===== config.mk =====
export PLATFORM = ihp-sg13g2
export DESIGN_NAME = serial_op_sched
export DESIGN_NICKNAME = d
export VERILOG_FILES = /design/src/rtl/serial_op_sched_pkg.sv /design/src/rtl/serial_op_sched_rr_arbiter.sv /design/src/rtl/serial_op_sched.sv
export SDC_FILE = /design/constraint.sdc
export NUM_CORES = 1
export LEC_CHECK = 0
export BUFFER_PORTS_ARGS = -buffer_cell sg13g2_buf_2
export CAP_MARGIN = 5
export CORE_MARGIN = 25
export CORE_UTILIZATION = 35
export DETAILED_ROUTE_END_ITERATION = 10
export RECOVER_POWER = 50
export SYNTH_ARGS = -nofsm -noshare
export SYNTH_HDL_FRONTEND = slang
export SYNTH_HIERARCHICAL = 1
export SYNTH_SLANG_ARGS = --single-unit

===== constraint.sdc =====
create_clock -name clk -period 1.5 [get_ports clk]
set_input_delay 0.075 -clock clk [delete_from_list [all_inputs] [get_ports clk]]
set_output_delay 0.075 -clock clk [all_outputs]
set_load 0.02 [all_outputs]

===== src/rtl/serial_op_sched_pkg.sv =====
// Shared types and constants for the serial XOR scheduler (serial_op_sched).
package serial_op_sched_pkg;

  localparam int NREQ_DEF = 4;
  localparam int WIDTH_DEF = 8;
  localparam int LAT = 5;

  typedef enum logic [2:0] {
    IDLE,
    C0,
    C1,
    C2,
    C3,
    DONE
  } sched_state_t;

endpackage


===== src/rtl/serial_op_sched_rr_arbiter.sv =====
// Combinational round-robin arbiter: one-hot grant to the first set request
// found searching upward (with wrap) from ptr_i.
module rr_arbiter #(
  parameter int N = 4
) (
  input  logic [N-1:0]         req_i,
  input  logic [$clog2(N)-1:0] ptr_i,
  input  logic                 en_i,
  output logic [N-1:0]         gnt_o
);

  localparam int PW = $clog2(N);

  logic          found;
  logic [PW-1:0] idx;

  always_comb begin
    gnt_o = '0;
    found = 1'b0;
    idx   = '0;
    for (int k = 0; k < N; k++) begin
      idx = PW'((int'(ptr_i) + k) % N);
      if (en_i && !found && req_i[idx]) begin
        gnt_o[idx] = 1'b1;
        found      = 1'b1;
      end
    end
  end

endmodule


===== src/rtl/serial_op_sched.sv =====
// Round-robin scheduler feeding a shared AND/NOT stage that builds A^B over four cycles.
// Optional ops_done counter is enabled by defining SERIAL_OP_SCHED_STATS_EN.
module serial_op_sched
  import serial_op_sched_pkg::*;
#(
  parameter int NREQ  = NREQ_DEF,
  parameter int WIDTH = WIDTH_DEF
) (
  input  logic                        clk,
  input  logic                        rst,
  input  logic [NREQ-1:0]             req_valid,
  input  logic [NREQ-1:0][WIDTH-1:0]  req_a,
  input  logic [NREQ-1:0][WIDTH-1:0]  req_b,
  output logic [NREQ-1:0]             req_ready,
  output logic                        rsp_valid,
  output logic [$clog2(NREQ)-1:0]     rsp_id,
  output logic [WIDTH-1:0]            rsp_xo
`ifdef SERIAL_OP_SCHED_STATS_EN
  ,
  output logic [15:0]                 ops_done
`endif
);

  localparam int IDW = $clog2(NREQ);

  sched_state_t   state_q, state_d;
  logic [IDW-1:0] ptr_q, ptr_d;
  logic [IDW-1:0] id_q, id_d;
  logic [WIDTH-1:0] a_q, a_d, b_q, b_d;
  logic [WIDTH-1:0] m0_q, m0_d, m1_q, m1_d;

  logic [IDW-1:0]   gnt_idx;
  logic             accept;
  logic [WIDTH-1:0] op_x, op_y, alu;
  logic             op_inv;

  rr_arbiter #(.N(NREQ)) u_arb (
    .req_i (req_valid),
    .ptr_i (ptr_q),
    .en_i  (state_q == IDLE),
    .gnt_o (req_ready)
  );

  always_comb begin
    gnt_idx = '0;
    for (int i = 0; i < NREQ; i++) begin
      if (req_ready[i]) gnt_idx = IDW'(i);
    end
  end

  assign accept = |(req_valid & req_ready);

  // Operand steering for the single shared stage; kept apart from the
  // next-state logic so the stage output never feeds back into its own select.
  always_comb begin
    op_x   = '0;
    op_y   = '0;
    op_inv = 1'b0;
    unique case (state_q)
      C0:      begin op_x = b_q;  op_inv = 1'b1; end
      C1:      begin op_x = m0_q; op_y = a_q;   end
      C2:      begin op_x = a_q;  op_inv = 1'b1; end
      C3:      begin op_x = m1_q; op_y = b_q;   end
      default: ;
    endcase
  end

  assign alu = op_inv ? ~op_x : (op_x & op_y);

  always_comb begin
    // NOTE: every next-state value gets a default first, so no branch can leave one unassigned and infer a latch.
    state_d = state_q;
    ptr_d   = ptr_q;
    id_d    = id_q;
    a_d     = a_q;
    b_d     = b_q;
    m0_d    = m0_q;
    m1_d    = m1_q;
    unique case (state_q)
      IDLE: begin
        if (accept) begin
          state_d = C0;
          a_d     = req_a[gnt_idx];
          b_d     = req_b[gnt_idx];
          id_d    = gnt_idx;
          ptr_d   = (gnt_idx == IDW'(NREQ - 1)) ? '0 : gnt_idx + 1'b1;
        end
      end
      C0:      begin m0_d = alu; state_d = C1; end
      C1:      begin m0_d = alu; state_d = C2; end
      C2:      begin m1_d = alu; state_d = C3; end
      C3:      begin m1_d = alu; state_d = DONE; end
      DONE:    state_d = IDLE;
      default: state_d = IDLE;
    endcase
  end

  always_ff @(posedge clk) begin
    // NOTE: state registers use non-blocking assignments so every flop samples pre-edge values.
    if (rst) begin
      state_q <= IDLE;
      ptr_q   <= '0;
      id_q    <= '0;
      a_q     <= '0;
      b_q     <= '0;
      m0_q    <= '0;
      m1_q    <= '0;
    end else begin
      state_q <= state_d;
      ptr_q   <= ptr_d;
      id_q    <= id_d;
      a_q     <= a_d;
      b_q     <= b_d;
      m0_q    <= m0_d;
      m1_q    <= m1_d;
    end
  end

  // Gated by rst so a reset landing on DONE never emits a strobe.
  assign rsp_valid = (state_q == DONE) && !rst;
  assign rsp_xo    = rsp_valid ? (m0_q | m1_q) : '0;
  assign rsp_id    = rsp_valid ? id_q : '0;

`ifdef SERIAL_OP_SCHED_STATS_EN
  logic [15:0] ops_done_q;

  always_ff @(posedge clk) begin
    if (rst) begin
      ops_done_q <= '0;
    end else if (rsp_valid && (ops_done_q != 16'hFFFF)) begin
      ops_done_q <= ops_done_q + 16'd1;
    end
  end

  assign ops_done = ops_done_q;
`endif

endmodule

# --- Word level (Yosys, flattened, before mapping) ---
# Index checks and enable logic that the tools add are counted.
totals:
  wordCells: 95
  out_inout_bits: 15
  ff_bits: 39
  in_bits: 70
op_classes:
  magnitude_cmp: 9
  n_eq_ne: 7
  mux: 39
  reduce_logical: 22
  bitwise: 7
  n_addsub: 4
ops:
  columns: ["cell", "count"]
  rows:
  - ["$bmux 8 s2", 2]
  - ["$mux 8", 4]
  - ["$pmux 8 s4", 1]
  - ["$mux 4", 4]
  - ["$pmux 8 s2", 1]
  - ["$lt 2x3->1 const B", 5]
  - ["$pmux 3 s5", 1]
  - ["$mux 1", 13]
  - ["$logic_and 1x1->1", 12]
  - ["$or 4x4->4", 3]
  - ["$and 8x8->8", 1]
  - ["$bmux 1 s2", 4]
  - ["$demux 1 s2", 4]
  - ["$ge 2x1->1 const B", 4]
  - ["$mux 2", 4]
  - ["$not 8->8", 1]
  - ["$or 8x8->8", 1]
  - ["$eq 3x2->1 const B", 2]
  - ["$eq 3x3->1 const B", 2]
  - ["$reduce_or 2->1", 3]
  - ["$add 2x1->2 const B", 2]
  - ["$add 2x2->2 const B", 2]
  - ["$and 4x4->4", 1]
  - ["$logic_not 1->1", 4]
  - ["7 further kinds", 7]

# --- Logic depth before layout (Yosys ltp) ---
# Gate-level depths: netlist (run 1).
depth:
  word_depth: 21
  ltp_mapped: 12
  depth_no_buf: 8

# --- Modules after synthesis ---
# The synthesis (run 1) kept the hierarchy.
modules_own_cells:
  columns: ["mod", "cells_per_inst", "n_inst", "area_each_um2", "seq_area_each_um2"]
  rows:
  - ["serial_op_sched", 284, 1, 4376.0, 1910.6]
  - ["rr_arbiter", 26, 1, 230.4, 0.0]

# --- Least setup slack after synthesis (run 1) ---
# No wires, ideal clock.
synth_timing:
  kind: "reg2reg"
  startpoint: "register state_q[0]"
  endpoint: "register a_q[0]"
  period_less_slack_ps: 1769
  arrival_ps: 1652
  setup_time_ps: 117
  path_stages_with_launch: 12
  path_buffers: 3
  required_time_ps: 1383
  setup_slack_ps: -269
  cell_sequence: "dfrbpq_1 buf_4 or3_1 inv_1 nand2_1 nor3_1 buf_4 nand2b_1 buf_1 o21ai_1 nor3_1 a21o_1"
synth_via:
  word_cells_on_any_way: 29
  cone_classes: "12 x mux; 4 x bitwise; 13 x reduce/logical"
synth_rtl:
  columns: ["item", "line", "source"]
  rows:
  - ["from (decl)", "serial_op_sched.sv:26", "sched_state_t state_q, state_d;"]
  - ["from (signal assigned)", "serial_op_sched.sv:109", "state_q <= state_d;"]
  - ["$logic_not 3->1 *", "serial_op_sched.sv:40", ".en_i (state_q == IDLE),"]
  - ["$logic_and 1x1->1", "serial_op_sched_rr_arbiter.sv:23", "if (en_i && !found && req_i[idx]) begin"]
  - ["$mux 1", "serial_op_sched_rr_arbiter.sv:23", null]
  - ["$logic_not 1->1", "serial_op_sched_rr_arbiter.sv:23", null]
  - ["$logic_and 1x1->1 (2 in a row)", "serial_op_sched_rr_arbiter.sv:23", null]
  - ["$mux 1", "serial_op_sched_rr_arbiter.sv:23", null]
  - ["$logic_not 1->1", "serial_op_sched_rr_arbiter.sv:23", null]
  - ["$logic_and 1x1->1 (2 in a row)", "serial_op_sched_rr_arbiter.sv:23", null]
  - ["$mux 1", "serial_op_sched_rr_arbiter.sv:23", null]
  - ["$logic_not 1->1", "serial_op_sched_rr_arbiter.sv:23", null]
  - ["$logic_and 1x1->1 (2 in a row)", "serial_op_sched_rr_arbiter.sv:23", null]
  - ["$mux 4 *", "serial_op_sched_rr_arbiter.sv:23", null]
  - ["via req_ready[3]", "serial_op_sched.sv:14", "output logic [NREQ-1:0] req_ready,"]
  - ["$mux 2 / $and 4x4->4 (equally long branches)", "serial_op_sched.sv:47, serial_op_sched.sv:51", null]
  - ["$bmux 8 s2 / $reduce_or 4->1 (equally long branches)", "serial_op_sched.sv:83, serial_op_sched.sv:51", null]
  - ["$mux 8 (implied by the code) / $reduce_and 2->1 (equally long branches)", null, null]
  - ["to (signal assigned)", "serial_op_sched.sv:104", "a_q <= '0;"]
  - ["to (signal assigned)", "serial_op_sched.sv:112", "a_q <= a_d;"]
  - ["to (decl)", "serial_op_sched.sv:29", "logic [WIDTH-1:0] a_q, a_d, b_q, b_d;"]
# Mark *: on every way through the listed nets, which the timed path passes. The rest lies on a longest branch. The select of a mux whose other input is x is not followed.
# A chain may end at the register's enable or synchronous reset.

# --- Final worst setup path (run 1) ---
layout_timing:
  startpoint: "register ptr_q[0]"
  endpoint: "register b_q[0]"
layout_via:
  elab_chain_cells: 21
  word_cells_on_any_way: 59
  cone_classes: "3 x add/sub; 8 x order compare; 28 x mux; 4 x bitwise; 16 x reduce/logical"
layout_rtl:
  columns: ["item", "line", "source"]
  rows:
  - ["from (decl)", "serial_op_sched.sv:27", "logic [IDW-1:0] ptr_q, ptr_d;"]
  - ["from (signal assigned)", "serial_op_sched.sv:110", "ptr_q <= ptr_d;"]
  - ["parallel branches: the longest is 15 deep, another holds $lt 2x3->1", null, null]
  - ["$mux 4 *", "serial_op_sched_rr_arbiter.sv:23", null]
  - ["$mux 1", "serial_op_sched.sv:47", "if (req_ready[i]) gnt_idx = IDW'(i);"]
  - ["$mux 2 (2 in a row)", "serial_op_sched.sv:47", null]
  - ["$bmux 8 s2", "serial_op_sched.sv:84", "b_d = req_b[gnt_idx];"]
  - ["$mux 8 (implied by the code)", "serial_op_sched.sv:84", null]
  - ["to (signal assigned)", "serial_op_sched.sv:105", "b_q <= '0;"]
  - ["to (signal assigned)", "serial_op_sched.sv:113", "b_q <= b_d;"]
  - ["to (decl)", "serial_op_sched.sv:29", null]
# Mark *: on every way between the ends. The select of a mux whose other input is x is not followed.

==> results.json, run 1 <==
{
  "fin_ws_ns": 0.0715,
  "maxCapViolCount": 0,
  "netlist_area_um2": 4610,
  "drv_fanout": 0,
  "worstMarginPinSlew_ns": 0.395,
  "grt_pass1_wl_mm": 17.0,
  "synth_compound_area_frac": 0.215,
  "grt_start_max_net_pins": 9,
  "area.growth.synth_to_final_pct": 30.6,
  "timing.hold.ws_ns": 0.135,
  "ioPinCount": 85,
  "synth_seq_cells": 39,
  "leakage_uw": 0.429,
  "finalHoldViolCount": 0,
  "max_freq_mhz": 700,
  "core-area_um2": 12500,
  "port_buffers": 84,
  "vias": 2511,
  "synth_xor_area_frac": 0,
  "arrival_ns": 1.54,
  "holdBufCountCts": 0,
  "die_y_um": 165,
  "fin_crit_sh": 0.952,
  "avgSynthCellArea_um2": 14.9,
  "synth_top_area_share": 0.415,
  "critPathCaptureType": "flip-flop",
  "dieArea_um2": 27100,
  "root_buffer": "buf_4",
  "critPathMaxStageDelay_ns": 0.27,
  "clock_skew_ns": 0.00506,
  "cp-start-kind": "flip-flop",
  "cts_buffers": 9,
  "ys_seq_area_frac": 0.415,
  "critPathBufInv": 3,
  "min_path_type": "in2reg",
  "worst-path-max-fanout": 7,
  "wire_per_inst_um": 24.2,
  "gp_congestion": 0.575,
  "h-tree-depth": 3,
  "final_util": 0.480,
  "synth.area.mux_share": 0.0670,
  "finalSetupViolCount": 0,
  "initial_core_util": 0.368,
  "synthCells": 310,
  "synth_comb_area_leader": "simple AND/OR/NAND/NOR gates",
  "rsz0062_at_grt": "yes",
  "synth_area_leaders": "dfrbpq_1 (41%), o21ai_1 (8.5%), mux2_1 (6.7%)",
  "min_period_ns": 1.43,
  "die_w_um": 165,
  "cts.path.max_buffers": 2,
  "cts_tree": "built",
  "drive_above_1_share": 0.265,
  "clk_latency_ns": 0.23,
  "drtAntennaViolNets": 0,
  "crit_type": "reg2reg",
  "routed_wl_mm": 11.2,
  "maxSlewHeadroom": 0.842,
  "synth.distinct_cells": 29,
  "peakVddDrop_v": 0.00466,
  "synth_top_area_cell": "dfrbpq_1",
  "required_ns": 1.61,
  "yosysWarnings": 4,
  "place_hpwl_mm": 9.20,
  "num_tap_cells": 0,
  "slew_viol_final": 0,
  "status": "completed",
  "route.detailed.drc": 0,
  "crit_path_top_delay_cell": "dfrbpq_1",
  "viasPerCell": 5.45,
  "rows": 29,
  "synth-simple-area-share": 0.221,
  "powerDensity_nw_per_um2": 676,
  "antenna_found_initial": 0,
  "nNetsFinal": 526,
  "drtIter0Drc": 137,
  "cts.clk_slew.worst_paths_ns": 0.04,
  "critical-path-top-delay-family": "compound AO/OA/AOI/OAI gates",
  "diodes": 0,
  "grt_pass1_vias": 2734,
  "cts.sinks": 39,
  "path_cells": "inv_1, a221oi_1, nor3_2, a22oi_1, buf_1, a21oi_2, nor2_2, buf_4, a21o_1",
  "dr.pass1.iters": 4,
  "grt_use_total": 0.0566,
  "pre_cts_slack_ns": 0.0346,
  "grt-ovfl-total": 0
}
[area by class of cell]
type | instances | area (um^2)
clock buffer | 15 | 174
clock inverter | 1 | 5.44
fill | 792 | 6510
inverter | 23 | 127
multi-input combinational | 228 | 2420
sequential | 39 | 1910
tie | 39 | 283
timing repair buffer | 116 | 1090
[worst reg2reg max path, stage delays in order (launching register included)]
cell,delay [ns]
dfrbpq_1,0.27
inv_1,0.08
a221oi_1,0.21
nor3_2,0.10
a22oi_1,0.11
buf_1,0.12
a21oi_2,0.07
nor2_2,0.12
buf_4,0.14
a21o_1,0.10
[power breakdown]
part	internal [uW]	switching [uW]
sequential	1900	181
clock	267	240
combinational	702	777
total	2870	1200
[cells in the mapped netlist (all sizes together)]
cell type   n
nand2b     27
inv        23
nor3       21
or3         7
and4        1
a21o       17
nor2b       4
buf        19
o21ai      43
dfrbpq     39
or4         1
nor2       32
or2         3
nand3       7
mux2       17
tiehi       1
nand2       8
nand4       1
and2        3
a22oi       9
a21oi      20
a221oi      7
[state kept, by name (all words and copies together), names as in the netlist]
name,count
a_q,8
b_q,8
m0_q,8
m1_q,8
state_q,3
id_q,2
ptr_q,2
[cells by family (layout without fill, tap and decap cells)]
group	count (synthesis)	in the layout
compound gates	96	96
buf+inv	42	155
flops	39	39
mux	17	17
other cells	1	39
simple gates	115	115
[placed cells by master (no fill, tap or decap), types with 3 or more instances in the layout]
| master | instances |
|---|---|
| buf_4 | 11 |
| a22oi_1 | 9 |
| o21ai_1 | 43 |
| a21o_1 | 16 |
| a21oi_1 | 19 |
| dfrbpq_1 | 38 |
| and2_1 | 3 |
| a221oi_1 | 7 |
| nand2b_1 | 26 |
| or3_1 | 7 |
| nor2_1 | 30 |
| or2_1 | 3 |
| tiehi | 39 |
| nand2_1 | 8 |
| inv_1 | 23 |
| nand3_1 | 7 |
| buf_1 | 29 |
| nor3_1 | 8 |
| buf_2 | 86 |
| nor3_2 | 13 |
| mux2_1 | 17 |
| buf_8 | 5 |
| nor2b_1 | 4 |
[path summary, 6_finish.rpt]
path	start	end	slack, ns	depth (start not counted)
max	ptr_q[0]	b_q[0]	0.07	9
min	req_a[22]	a_q[6]	0.13	4
max reg2reg	ptr_q[0]	b_q[0]	0.07	9
min reg2reg	id_q[1]	id_q[1]	0.30	2
[per-layer routing]
metal | GRT usage | wire length (um) | share of wire
Metal2 | 0.128 | 5310 | 0.48
Metal3 | 0.100 | 5590 | 0.50
Metal4 | 0.000338 | 254 | 0.023
Metal5 | 0 | 0 | 0
[repair_timing]
item | in CTS | in global routing
endpoints found under the setup margin | 0 | 28
gates resized for setup | 0 | 7
setup buffers | 0 | 2
[per-stage QoR]
step | total power, uW | TNS [ns] | instance area [um^2] | cells
6_report | 4060 | 0 | 6010 | 461
5_1_grt | 4320 | -0.606 | 6010 | 461
4_1_cts | 4060 | 0 | 5970 | 459
3_5_place_dp | 3550 | 0 | 5790 | 443
3_3_place_gp | 3520 | 0 | 5790 | 443
2_1_floorplan | 3200 | -0.0125 | 5050 | 348
Power figures use the tool's default switching activity.
==> inputs of run 2 (changes only) <==
--- a/config.mk
+++ b/config.mk
@@ -5,11 +5,11 @@
 export SDC_FILE = /design/constraint.sdc
 export NUM_CORES = 1
 export LEC_CHECK = 0
-export BUFFER_PORTS_ARGS = -buffer_cell sg13g2_buf_2
 export CAP_MARGIN = 5
 export CORE_MARGIN = 25
 export CORE_UTILIZATION = 35
 export DETAILED_ROUTE_END_ITERATION = 10
+export DONT_BUFFER_PORTS = 1
 export RECOVER_POWER = 50
 export SYNTH_ARGS = -nofsm -noshare
 export SYNTH_HDL_FRONTEND = slang
==> run 2 against run 1 <==
Against the previous run: clock-buffer cell count unchanged; die area unchanged; worst hold slack worse by 0.094 ns; power shrank 0.30%; critical endpoint is now a_q[7].
==> results.json, run 2 (same netlist as run 1, synthesis figures left out) <==
{
  "status": "completed",
  "cts.path.max_buffers": 2,
  "metal4WireLength_um": 239,
  "drtAntennaViolNets": 0,
  "grt_use_total": 0.0535,
  "port_buffers": 0,
  "cts_tree": "built",
  "grtUsagemetal3": 0.0918,
  "cp-start-kind": "flip-flop",
  "max_freq_mhz": 683,
  "grt_use_metal2": 0.126,
  "pre_cts_slack_ns": -0.0183,
  "worst-path-max-fanout": 6,
  "ioPinCount": 85,
  "powerDensity_nw_per_um2": 750,
  "min_period_ns": 1.46,
  "maxSlewHeadroom": 0.858,
  "arrival_ns": 1.58,
  "crit_type": "reg2reg",
  "clk_latency_ns": 0.23,
  "antenna_found_initial": 0,
  "num_tap_cells": 0,
  "path_cells": "or3_1, inv_2, nand2_1, nor3_2, a22oi_1, a21o_2, buf_8, nor3_1, a21o_1",
  "leakage_uw": 0.462,
  "metal3WireLength_mm": 5.09,
  "critPathBufInv": 2,
  "die_y_um": 165,
  "slew_viol_final": 0,
  "clock_skew_ns": 0.00596,
  "finalHoldViolCount": 0,
  "drive_above_1_share": 0.122,
  "rows": 29,
  "dieArea_um2": 27100,
  "grt-busiest-layer": "Metal2",
  "holdPathStages": 3,
  "wl_metal2_mm": 5.15,
  "diodes": 0,
  "stdcell_count": 394,
  "dr.pass1.iters": 4,
  "grt-ovfl-total": 0,
  "finalSetupViolCount": 0,
  "routed_wl_mm": 10.5,
  "crit_cells": 9,
  "timing.hold.ws_ns": 0.0413,
  "grt_start_max_net_pins": 9,
  "initial_core_util": 0.368,
  "fin_crit_sh": 0.977,
  "final_common_cell": "o21ai_1",
  "grt_pass1_wl_mm": 16.0,
  "gp_congestion": 0.566,
  "cts.sinks": 39,
  "seq_area_um2": 1920,
  "root_buffer": "buf_4",
  "use_metal4": 0,
  "min_path_type": "in2reg",
  "peakVddDrop_v": 0.00782,
  "crit_path_top_delay_cell": "a21o_2",
  "cts_buffers": 9,
  "dp_cells": 364,
  "multi_input_area_um2": 2430,
  "die_w_um": 165,
  "maxCapViolCount": 0,
  "required_ns": 1.61,
  "h-tree-depth": 3,
  "r2r_cells": 9,
  "core-area_um2": 12500,
  "nFillCells": 801,
  "fin_ws_ns": 0.0352,
  "nNetsFinal": 459,
  "setup-tns-final_ns": 0,
  "drv_fanout": 0,
  "cts.clk_slew.worst_paths_ns": 0.04,
  "viasPerCell": 5.92,
  "route.detailed.drc": 0,
  "area.growth.synth_to_final_pct": 17.2,
  "critPathCaptureType": "flip-flop",
  "mostFrequentLayoutCells": "o21ai_1 (43), buf_1 (41), tiehi (39)",
  "grt_pass1_vias": 2419,
  "wire_per_inst_um": 26.6,
  "worstMarginPinSlew_ns": 0.356,
  "critical-path-top-delay-family": "simple AND/OR/NAND/NOR gates",
  "drtIter0Drc": 110,
  "critPathMaxStageDelay_ns": 0.22,
  "place_hpwl_mm": 8.59,
  "vias": 2331
}
[run 2: changes by cell type in the layout (fill, tap and decap cells not counted), moves of 2 or more]
cell,previous run,this run
buf_1,29,41
buf_2,86,7
dfrbpq_1,38,35
dfrbpq_2,1,4
nor3_1,8,6
nor3_2,13,15
[run 2: layout make-up]
type                       instances  share of cell area
inverter                          23              0.0235
timing repair buffer              49              0.0847
clock inverter                     1             0.00101
clock buffer                      15              0.0323
sequential                        39               0.355
multi-input combinational        228               0.451
tie                               39              0.0524
[run 2: per-stage QoR]
stage / utilization / instance area [um^2] / total power, uW
global route: 0.431 / 5400 / 4320
global placement: 0.401 / 5020 / 3380
floorplan: - / 5050 / 3200
CTS: 0.417 / 5220 / 3940
detailed placement: 0.401 / 5020 / 3420
finish: 0.431 / 5400 / 4050
[run 2: worst register-to-register path, stage delays in order, from the launching register on]
cell	delay (ns)
dfrbpq_2	0.20
or3_1	0.18
inv_2	0.06
nand2_1	0.07
nor3_2	0.19
a22oi_1	0.13
a21o_2	0.22
buf_8	0.11
nor3_1	0.11
a21o_1	0.09
[run 2: repair_timing]
| item | in CTS | in global routing |
|---|---|---|
| endpoints found under the setup margin | 8 | 21 |
| endpoints found under the hold margin | 5 | 0 |
| resized for setup | 2 | 18 |
| hold buffers | 1 | 0 |
| pin swaps | 0 | 7 |
| setup buffers | 0 | 13 |
[run 2: path summary, 6_finish.rpt]
kind / start / endpoint / slack, ns
worst max register to register: state_q[0] / a_q[7] / 0.04
worst min-delay path: rst / m0_q[1] / 0.04
worst min register to register: m1_q[2] / m1_q[2] / 0.30
worst max-delay path: state_q[0] / a_q[7] / 0.04
[run 2: power breakdown]
group / switching, uW / internal, uW
Clock: 237 / 266
Sequential: 188 / 1900
Combinational: 775 / 681
[run 2: per-layer routing]
metal   vias to the layer above  share of wire
Metal5                        -              0
Metal4                        0          0.023
Metal3                       51           0.49
Metal1                     1242              -
Metal2                     1038           0.49
==> inputs of run 3 (changes only) <==
--- a/config.mk
+++ b/config.mk
@@ -6,10 +6,14 @@
 export NUM_CORES = 1
 export LEC_CHECK = 0
 export CAP_MARGIN = 5
+export CELL_PAD_IN_SITES_DETAIL_PLACEMENT = 0
+export CELL_PAD_IN_SITES_GLOBAL_PLACEMENT = 2
+export CORE_ASPECT_RATIO = 1.4
 export CORE_MARGIN = 25
 export CORE_UTILIZATION = 35
 export DETAILED_ROUTE_END_ITERATION = 10
 export DONT_BUFFER_PORTS = 1
+export PLACE_DENSITY_LB_ADDON = 0.1
 export RECOVER_POWER = 50
 export SYNTH_ARGS = -nofsm -noshare
 export SYNTH_HDL_FRONTEND = slang
==> run 3 against run 2 <==
Against the previous run: via count decreased by 2.7%; sequential share of layout area about the same; die area is 0.60% higher; clock power rose by 4.6%; setup slack improved by 0.077 ns; power barely moved; register-to-register slack better by 0.08 ns; critical path depth up 1; clock-buffer cell count is the same; largest power group unchanged.
==> results.json, run 3 (same netlist as run 1, synthesis figures left out) <==
{
  "area.growth.synth_to_final_pct": 16.9,
  "viasPerCell": 5.82,
  "rows": 35,
  "fin_ws_ns": 0.112,
  "min_path_type": "in2reg",
  "dieArea_um2": 27300,
  "stdcell_count": 390,
  "h-tree-depth": 3,
  "diodes": 0,
  "worstMarginPinSlew_ns": 0.380,
  "num_tap_cells": 0,
  "grt_pass1_wl_mm": 17.1,
  "slew_viol_final": 0,
  "initial_core_util": 0.361,
  "powerDensity_nw_per_um2": 752,
  "grt_use_total": 0.0591,
  "final_common_cell": "o21ai_1",
  "cts_tree": "built",
  "setup-tns-final_ns": 0,
  "gp_congestion": 0.561,
  "dr.pass1.iters": 4,
  "die_y_um": 186,
  "root_buffer": "buf_4",
  "drv_fanout": 0,
  "leakage_uw": 0.475,
  "drtAntennaViolNets": 0,
  "top_layer_used": "Metal4",
  "grt_pass1_vias": 2383,
  "place_hpwl_mm": 9.55,
  "cp-start-kind": "flip-flop",
  "core-area_um2": 12800,
  "pre_cts_slack_ns": -0.0175,
  "routed_wl_mm": 11.4,
  "grt-ovfl-total": 0,
  "fin_crit_sh": 0.925,
  "route.detailed.drc": 0,
  "ioPinCount": 85,
  "mostFrequentLayoutCells": "o21ai_1 (43), tiehi (39), dfrbpq_1 (38)",
  "cts.path.max_buffers": 2,
  "wire_per_inst_um": 29.2,
  "metal3WireLength_mm": 5.41,
  "cts.sinks": 39,
  "critPathCaptureType": "flip-flop",
  "clock_skew_ns": 0.00647,
  "fin_total_pwr_uw": 4050,
  "cts_buffers": 9,
  "dp_cells": 365,
  "worst-path-max-fanout": 8,
  "clk_latency_ns": 0.24,
  "port_buffers": 0,
  "finalHoldViolCount": 0,
  "maxSlewHeadroom": 0.849,
  "arrival_ns": 1.51,
  "max_freq_mhz": 721,
  "cts.clk_slew.worst_paths_ns": 0.05,
  "nNetsFinal": 455,
  "drtIter0Drc": 125,
  "final_util": 0.422,
  "crit_type": "reg2reg",
  "status": "completed",
  "min_period_ns": 1.39,
  "maxCapViolCount": 0,
  "drive_above_1_share": 0.133,
  "wl_metal2_mm": 5.75,
  "vias": 2269,
  "antenna_found_initial": 0,
  "peakVddDrop_v": 0.00382,
  "required_ns": 1.63,
  "die_w_um": 147,
  "grt_start_max_net_pins": 9,
  "finalSetupViolCount": 0,
  "metal4WireLength_um": 230,
  "rsz0062_at_grt": "yes"
}
-- run 3: final timing paths --
kind | to | from | slack [ns] | depth (start not counted)
worst max-delay path | a_q[5] | state_q[2] | 0.11 | 10
worst min register to register | m0_q[2] | b_q[2] | 0.31 | 1
worst min-delay path | m0_q[2] | rst | 0.03 | 3
worst max register to register | a_q[5] | state_q[2] | 0.11 | 10
-- run 3: final cells by class --
cell class | count | area [um^2]
Clock buffer | 15 | 174
Clock inverter | 1 | 5.44
Fill cell | 837 | 7380
Inverter | 23 | 127
Multi-Input combinational cell | 228 | 2460
Sequential cell | 39 | 1910
Tie cell | 39 | 283
Timing Repair Buffer | 45 | 419
-- run 3: power breakdown --
group          switching (uW)  internal (uW)
Combinational             797            661
Sequential                169           1900
Clock                     260            267
Total                    1230           2820
-- run 3: worst max-delay path, cell delays in order (launching register included) --
cell and delay (ns):
dfrbpq_1 0.18, or3_1 0.19, inv_2 0.06, nand2_1 0.07, nor3_2 0.15, buf_2 0.17
buf_2 0.15, nand2b_1 0.08, o21ai_1 0.06, nor3_2 0.07, a21o_1 0.10
-- run 3: metrics by stage --
| stage | cell area (um^2) | hold WS, ns |
|---|---|---|
| after detailed placement | 5060 | 0.137 |
| after floorplan | 5050 | 0.229 |
| after global routing | 5380 | 0.0193 |
| after CTS | 5270 | 0.0177 |
| final | 5380 | 0.0262 |
| after global placement | 5060 | 0.134 |
-- run 3: per-layer routing --
metal,global-route usage,up-vias
Metal5,0,-
Metal4,0,0
Metal3,0.0981,33
Metal2,0.143,1007
Metal1,-,1229
-- run 3: repair_timing --
item                                    4_1_cts  5_1_grt
hold buffers                                  1        0
setup buffers                                 0        8
hold endpoints to repair                      5        0
endpoints found under the setup margin        9       29
pin swaps                                     0        3
resized for setup                             2       15
